===== config.mk =====
export PLATFORM = asap7
export DESIGN_NAME = frame_rd_stage
export DESIGN_NICKNAME = d
export VERILOG_FILES = /design/src/rtl/frame_rd_pkg.sv /design/src/rtl/pix_fifo.sv /design/src/rtl/frame_rd_stage.sv
export SDC_FILE = /design/constraint.sdc
export NUM_CORES = 1
export LEC_CHECK = 0
export ABC_AREA = 1
export BUFFER_PORTS_ARGS = -buffer_cell BUFx2_ASAP7_75t_R
export CORE_UTILIZATION = 45
export CORNER = BC
export CTS_BUF_LIST = BUFx16f_ASAP7_75t_R
export DETAILED_ROUTE_END_ITERATION = 8
export PLACE_DENSITY = 0.65
export SETUP_SLACK_MARGIN = 10.0
export SLEW_MARGIN = 40
export SYNTH_ARGS = -nofsm -noshare
export SYNTH_HDL_FRONTEND = slang
export SYNTH_SLANG_ARGS = --single-unit

===== constraint.sdc =====
# times in ps, capacitances in fF
create_clock -name clk -period 609 [get_ports clk]
set_clock_uncertainty 20 [all_clocks]
set_input_delay 60.9 -clock clk [delete_from_list [all_inputs] [get_ports clk]]
set_output_delay 60.9 -clock clk [all_outputs]
set_load 1 [all_outputs]

===== src/rtl/frame_rd_pkg.sv =====
// Shared types and helpers for the frame buffer read stage.
//   state_t     : read stage FSM encoding (IDLE / STREAM / DRAIN)
//   ASSERT_*    : polarity constants for active-low / active-high strobes
//   clog2       : elaboration-time ceil(log2(value))
package frame_rd_pkg;

  typedef enum logic [1:0] {
    IDLE   = 2'd0,
    STREAM = 2'd1,
    DRAIN  = 2'd2
  } state_t;

  localparam logic ASSERT_L   = 1'b0;
  localparam logic DEASSERT_L = 1'b1;
  localparam logic ASSERT_H   = 1'b1;
  localparam logic DEASSERT_H = 1'b0;

  function automatic int clog2(input int value);
    int r;
    r = 0;
    while ((1 << r) < value) r = r + 1;
    return r;
  endfunction

endpackage


===== src/rtl/pix_fifo.sv =====
// Synchronous first-word-fall-through FIFO for returned pixel data.
//   clk, reset : clock, synchronous active-low reset (empties the FIFO)
//   push, din  : write request and data; accepted when not full, or when
//                full and a pop happens in the same cycle
//   pop        : read request; ignored while empty
//   dout       : head entry, valid whenever empty is low
//   empty/full : status flags; count is the exact number of entries
module pix_fifo
  import frame_rd_pkg::*;
#(
  parameter int DATA_WIDTH = 32,
  parameter int FIFO_DEPTH = 16
) (
  input  logic                           clk,
  input  logic                           reset,
  input  logic                           push,
  input  logic                           pop,
  input  logic [DATA_WIDTH-1:0]          din,
  output logic [DATA_WIDTH-1:0]          dout,
  output logic                           empty,
  output logic                           full,
  output logic [clog2(FIFO_DEPTH):0]     count
);

  localparam int AW = clog2(FIFO_DEPTH);
  localparam int CW = AW + 1;
  localparam logic [CW-1:0] DEPTH_C = CW'(FIFO_DEPTH);

  logic [DATA_WIDTH-1:0] mem [FIFO_DEPTH];
  logic [AW-1:0]         wr_ptr, rd_ptr;
  logic [CW-1:0]         cnt;
  logic                  do_push, do_pop;

  assign do_pop  = pop & (cnt != '0);
  // A full FIFO still takes a write when the head leaves in the same cycle.
  assign do_push = push & ((cnt != DEPTH_C) | do_pop);

  always_ff @(posedge clk) begin
    if (do_push) mem[wr_ptr] <= din;
  end

  always_ff @(posedge clk) begin
    if (!reset) begin
      wr_ptr <= '0;
      rd_ptr <= '0;
      cnt    <= '0;
    end else begin
      if (do_push) wr_ptr <= wr_ptr + AW'(1);
      if (do_pop)  rd_ptr <= rd_ptr + AW'(1);
      case ({do_push, do_pop})
        2'b10:   cnt <= cnt + CW'(1);
        2'b01:   cnt <= cnt - CW'(1);
        default: cnt <= cnt;
      endcase
    end
  end

  assign dout  = mem[rd_ptr];
  assign empty = (cnt == '0);
  assign full  = (cnt == DEPTH_C);
  assign count = cnt;

endmodule


===== src/rtl/frame_rd_stage.sv =====
// Frame buffer read-side consumer.
// Issues reads toward the frame buffer with an active-low, registered rd_en_n
// under credit control (FIFO entries plus reads still in flight), captures the
// returned Avalon beats in a FWFT FIFO and presents them as a valid/ready pixel
// stream tagged with start/end of frame.
//   clk, reset        : clock, synchronous active-low reset
//   start             : level; keep streaming frames while high
//   rd_en_n           : read request to the frame buffer (active low)
//   avl_read_req/ready: observed to count issued reads
//   avl_rdata_valid/avl_rdata : returned read data
//   rd_done           : frame buffer end-of-frame pulse, cross-checked
//   pix_valid/ready/data/sof/eof : pixel stream
//   frame_done        : pulse the cycle after the last pixel handshake
//   ovf, sync_err     : sticky error flags, cleared only by reset
module frame_rd_stage
  import frame_rd_pkg::*;
#(
  parameter int DATA_WIDTH   = 32,
  parameter int FIFO_DEPTH   = 16,
  parameter int FRAME_PIXELS = 307200,
  parameter int SLACK        = 2
) (
  input  logic                  clk,
  input  logic                  reset,
  input  logic                  start,
  output logic                  rd_en_n,
  input  logic                  avl_read_req,
  input  logic                  avl_ready,
  input  logic                  avl_rdata_valid,
  input  logic [DATA_WIDTH-1:0] avl_rdata,
  input  logic                  rd_done,
  output logic                  pix_valid,
  input  logic                  pix_ready,
  output logic [DATA_WIDTH-1:0] pix_data,
  output logic                  pix_sof,
  output logic                  pix_eof,
  output logic                  frame_done,
  output logic                  ovf,
  output logic                  sync_err
);

  localparam int CW = clog2(FIFO_DEPTH) + 1;
  // Wide enough that fifo count + outstanding + SLACK cannot wrap.
  localparam int OW = CW + 2;
  // Frame counters must be able to hold FRAME_PIXELS itself.
  localparam int PW = clog2(FRAME_PIXELS + 1);

  localparam logic [PW-1:0] FP_L    = PW'(FRAME_PIXELS);
  localparam logic [PW-1:0] FP_LAST = PW'(FRAME_PIXELS - 1);
  localparam logic [OW-1:0] SLACK_W = OW'(SLACK);
  localparam logic [OW-1:0] DEPTH_W = OW'(FIFO_DEPTH);

  state_t        state, state_nx;
  logic [PW-1:0] req_cnt, req_nx, pix_cnt, pix_nx;
  logic [CW-1:0] outst, outst_nx, fifo_count, fifo_cnt_nx;
  logic [OW-1:0] occ_w;
  logic          fifo_empty, fifo_full;
  logic          issue, ret, pop, push_ok, ret_dec;
  logic          ovf_set, sync_set, rd_en_n_nx, frame_done_nx;

  pix_fifo #(
    .DATA_WIDTH (DATA_WIDTH),
    .FIFO_DEPTH (FIFO_DEPTH)
  ) u_fifo (
    .clk   (clk),
    .reset (reset),
    .push  (push_ok),
    .pop   (pop),
    .din   (avl_rdata),
    .dout  (pix_data),
    .empty (fifo_empty),
    .full  (fifo_full),
    .count (fifo_count)
  );

  assign pix_valid = ~fifo_empty;
  assign pix_sof   = pix_valid & (pix_cnt == '0);
  assign pix_eof   = pix_valid & (pix_cnt == FP_LAST);

  always_comb begin
    issue    = avl_read_req & avl_ready & (state != IDLE);
    ret      = avl_rdata_valid & (state != IDLE);
    pop      = pix_valid & pix_ready;
    push_ok  = ret & (~fifo_full | pop);
    ovf_set  = ret & fifo_full & ~pop;
    // A beat with nothing in flight is an error; outstanding never goes negative.
    ret_dec  = ret & (outst != '0);
    sync_set = (ret & (outst == '0)) |
               (rd_done & (req_cnt != FP_L) & (state != DRAIN));

    outst_nx    = outst + CW'(issue) - CW'(ret_dec);
    fifo_cnt_nx = fifo_count + CW'(push_ok) - CW'(pop);

    req_nx = req_cnt;
    if (issue && (state == STREAM) && (req_cnt < FP_L)) req_nx = req_cnt + PW'(1);
    pix_nx = pix_cnt;
    if (pop && (pix_cnt < FP_L)) pix_nx = pix_cnt + PW'(1);

    state_nx      = state;
    frame_done_nx = DEASSERT_H;
    case (state)
      IDLE:   if (start) state_nx = STREAM;
      STREAM: if (req_nx == FP_L) state_nx = DRAIN;
      DRAIN: begin
        if (pix_nx == FP_L) begin
          frame_done_nx = ASSERT_H;
          req_nx        = '0;
          pix_nx        = '0;
          state_nx      = start ? STREAM : IDLE;
        end
      end
      default: state_nx = IDLE;
    endcase

    // Credit check uses the post-edge occupancy (this cycle's issue, return
    // and pop included) so the registered rd_en_n never over-requests; SLACK
    // covers the frame buffer's own request latency.
    occ_w      = OW'(fifo_cnt_nx) + OW'(outst_nx) + SLACK_W;
    rd_en_n_nx = ((state_nx == STREAM) && (occ_w < DEPTH_W) && (req_nx < FP_L))
                 ? ASSERT_L : DEASSERT_L;
  end

  always_ff @(posedge clk) begin
    if (!reset) begin
      state      <= IDLE;
      req_cnt    <= '0;
      pix_cnt    <= '0;
      outst      <= '0;
      rd_en_n    <= DEASSERT_L;
      frame_done <= DEASSERT_H;
      ovf        <= 1'b0;
      sync_err   <= 1'b0;
    end else begin
      state      <= state_nx;
      req_cnt    <= req_nx;
      pix_cnt    <= pix_nx;
      outst      <= outst_nx;
      rd_en_n    <= rd_en_n_nx;
      frame_done <= frame_done_nx;
      ovf        <= ovf | ovf_set;
      sync_err   <= sync_err | sync_set;
    end
  end

endmodule


==> impl_metrics.csv <==
group,metric,value,unit
synth,ys_types,35,
critical_path,r2r_slack,171,ps
synth,yosys.area_share.simple,22.18,%
min_path,min_from,"avl_rdata[29]",
synth,synthArstFlopShare,0,%
synth,synth_compound_area_share,28.96,%
detailed_routing,first_pass_iters,5,
critical_path,crit_slowest_cell,"DFFHQNx2",
synth,syn-instance-count,3180,
power_and_ir_drop,p_leak,303.4,nW
detailed_routing,wl_per_cell,2.668,microns
sta,worst_pin_slew,229.8,ps
placed_design,dp_hpwl,5473,microns
detailed_routing,antenna_left,0,
synth,synthXorXnorAreaFrac,1.264,%
synth,synth.area.top_cells,"DFFHQNx1 42%, AO21x1 13%, NAND2x1 13%",
synth,yosysTopAreaCellShare,41.52,%
die,dieHeight,32.03,microns
grt,grt_max_degree,151,
clock_tree,cts_tree,"built",
synth,ys_top_cells_by_count,"624 x AO21x1, 624 x NAND2x1, 578 x DFFHQNx1",
critical_path,crit_chain,"INVx3 -> BUFx3 -> AO21x1 -> AO21x1 -> AO21x1 -> AND2x2 -> OAI22x1 -> BUFx2",
clock_tree,clk_pin_slew,17,ps
sta,period_share,84.59,%
synth,ys_ff_latch,578,
finish,nets,3139,
critical_path,path_max_fanout,47,
critical_path,worst_path_largest_cell_delay,97,ps
sta,finalSetupViolCount,0,
power_and_ir_drop,swShare,33.23,%
critical_path,path_buf_inv,3,
finish,stdcell_count,3392,
clock_tree,h-tree-depth,1,
power_and_ir_drop,combPwrFrac,36.4,%
synth,synth_top_area_cell,"DFFHQNx1",
critical_path,rr_startpoint,"u_fifo.count[2]",
sta,min_period,515.1,ps
synth,netlist_area,405.9,sq um
finish,n_antenna_cell,0,
power_and_ir_drop,netSwitchingPower,0.001411,W
critical_path,rr_worst_depth,14,
sta,slew_viol_final,0,
die,start_util,45.60,%
clock_tree,post-cts-setup-buffers,0,
critical_path,path_delay_family,"buffers and inverters",
die,num_rows,110,
run,max-cap-violations,0,
detailed_routing,top_layer,"M5",
critical_path,crit_path_end_kind,"primary output",
power_and_ir_drop,seqPwrFrac,40.2,%
clock_tree,clockRootBuffer,"BUFx16f",
detailed_routing,wl_m4,735,microns
finish,area_growth,4.382,%
clock_tree,clk_latency,66,ps
sta,rsz0062_at_grt,"no",
detailed_routing,num_vias,27201,
die,fp.dieArea,0.001026,sq mm
synth,synthAdderAreaFrac,0.2012,%
power_and_ir_drop,vdd_drop_max,0.003899,V
min_path,hold_path_class,"input port to flop",
placed_design,numPortBuffers,78,
synth,ys_seq_area_share,41.52,%
finish,drive_gt1_share,27.21,%
grt,grt_pass1_vias,24659,
die,pin_count,79,
grt,grt_util_all_layers,10.33,%
critical_path,crit_path_frequent_cell,"AO21x1",
die,fp.dieW,32.03,microns
synth,yosysWarnings,1,
synth,synth_comb_area_leader,"compound AO/OA/AOI/OAI gates",
sta,max_slew_margin,28.19,%
sta,setup_tns,0,ps
detailed_routing,drcViolationCount,0,
min_path,whs_path_depth,2,
placed_design,place.gp.congestion,0.5476,
finish,fill_cells,4293,
grt,grt_pass1_wl,13750,microns
power_and_ir_drop,p_clk_share,23.4,%
critical_path,arrival,434,ps
power_and_ir_drop,power.total,0.004245,W
synth,synth.avg_cell_area,0.1276,sq um
die,core,890.1,sq um
critical_path,crit_required,528,ps
critical_path,critical_path_class,"flop to primary output",
clock_tree,clockBufferDepth,3,
detailed_routing,m3_wirelength,4404,microns
critical_path,r2r_end,"req_cnt[0]",
detailed_routing,routed_wl,9050,microns
synth,synthFlopType,"DFFHQNx1",
critical_path,cp-start-kind,"flop",
grt,grt.overflow.total,0,
detailed_routing,via_per_inst,8.019,
clock_tree,cts_buffers,29,
sta,hold_violations,0,
run_status,status,"finished clean",
placed_design,dpl.cell_count,3313,
power_and_ir_drop,p_int,0.002834,W
power_and_ir_drop,cellPowerDensity,10020,mW/mm^2
detailed_routing,drt_iter0_drc,536,
sta,max_freq,1941,MHz
clock_tree,clock_sinks,578,
synth,synth_fp_nets,3224,
detailed_routing,wl_m2,3683,microns
min_path,min_to,"u_fifo.mem[8][29]",
[metrics by stage]
| step | utilization (%) | hold WS (ps) | worst slack (ps) | area, sq um |
|---|---|---|---|---|
| 2_1_floorplan | - | 23.30 | 255.7 | 405.9 |
| 3_3_place_gp | 45.44 | 24.13 | 171.7 | 404.5 |
| 3_5_place_dp | 45.72 | 24.09 | 171.6 | 407.0 |
| 4_1_cts | 47.10 | 0.05185 | 92.20 | 419.2 |
| 5_1_grt | 47.60 | 2.632 | 76.03 | 423.7 |
| 6_report | 47.60 | 3.120 | 93.85 | 423.7 |
[worst reg2reg max path, delay by kind of cell, from the launching register on]
kind | cells | stage delay [ps]
buf+inv | 2 | 51
compound gates | 2 | 34
flops | 1 | 61
simple gates | 10 | 261
[kinds of logic after synthesis]
group,Yosys count
AOI/OAI and AO/OA,1217
xor gates and xnor gates,32
adders and majority gates,4
buffers and inverters,359
DFF,578
and+or+nand+nor,990
[area by class of cell]
class                   instances  area (sq um)  area share (%)
well taps                     276         8.048           1.900
inverters                      99         4.461           1.053
clock buffers                  31         9.944           2.347
flip-flops and latches        578         168.6           39.79
repair buffers                144         16.74           3.951
clock inverters                21         1.429          0.3372
multi-input cells            2243         214.5           50.62
[placed cells by master, fill, tap and decap left out, types with 7 or more instances in the layout]
cell type    n
AND2x2      87
AND3x1      68
AND5x1       7
AO21x1     624
AOI21x1     37
BUFx16f     45
BUFx2       90
BUFx3       19
BUFx6f      11
DFFHQNx1   575
INVx1       96
INVx2       14
INVx3        7
NAND2x1    609
NAND2x2     16
NAND3x1     19
NOR2x1     150
NOR2x2      13
OA21x2     489
OAI21x1     32
OAI22x1     32
XOR2x2      26
[repair_timing]
action | 4_1_cts | 5_1_grt
setup endpoints to repair | 0 | 0
hold endpoints to repair | 62 | 0
hold buffers | 12 | 0
gates resized for setup | 0 | 0
[worst max-delay path by stage]
stage	startpoint	endpoint	slack, ps	cells past startpoint
floorplan	u_fifo.count[2]	rd_en_n	256	19
global placement	flop	pix_data[17]	172	8
detailed placement	flop	pix_data[17]	172	8
CTS	flop	pix_data[17]	92	8
global route	flop	pix_data[16]	76	8
finish	flop	pix_data[16]	94	8
[power groups by stage]
stage / logic, W / registers, W / clock network (W)
final: 0.00155 / 0.00171 / 0.000993
after detailed placement: 0.00153 / 0.00176 / 0
after floorplan: 0.00135 / 0.00172 / 0
after global placement: 0.00152 / 0.00176 / 0
after global routing: 0.00162 / 0.00171 / 0.00104
after CTS: 0.00153 / 0.00171 / 0.00100
[routing by layer]
metal	vias to the layer above	GRT usage [%]
M7	-	0
M6	0	0
M5	0	1.759
M4	123	1.475
M3	1396	21.38
M2	15276	25.46
M1	10406	-
[state kept, by name (all words and copies together), names as in the netlist, named ones only]
register	cells
frame_done	1
outst	5
ovf	1
pix_cnt	19
rd_en_n	1
req_cnt	19
state	2
sync_err	1
u_fifo.count	5
u_fifo.mem	512
u_fifo.rd_ptr	4
u_fifo.wr_ptr	4
Power figures use the tool's default switching activity.
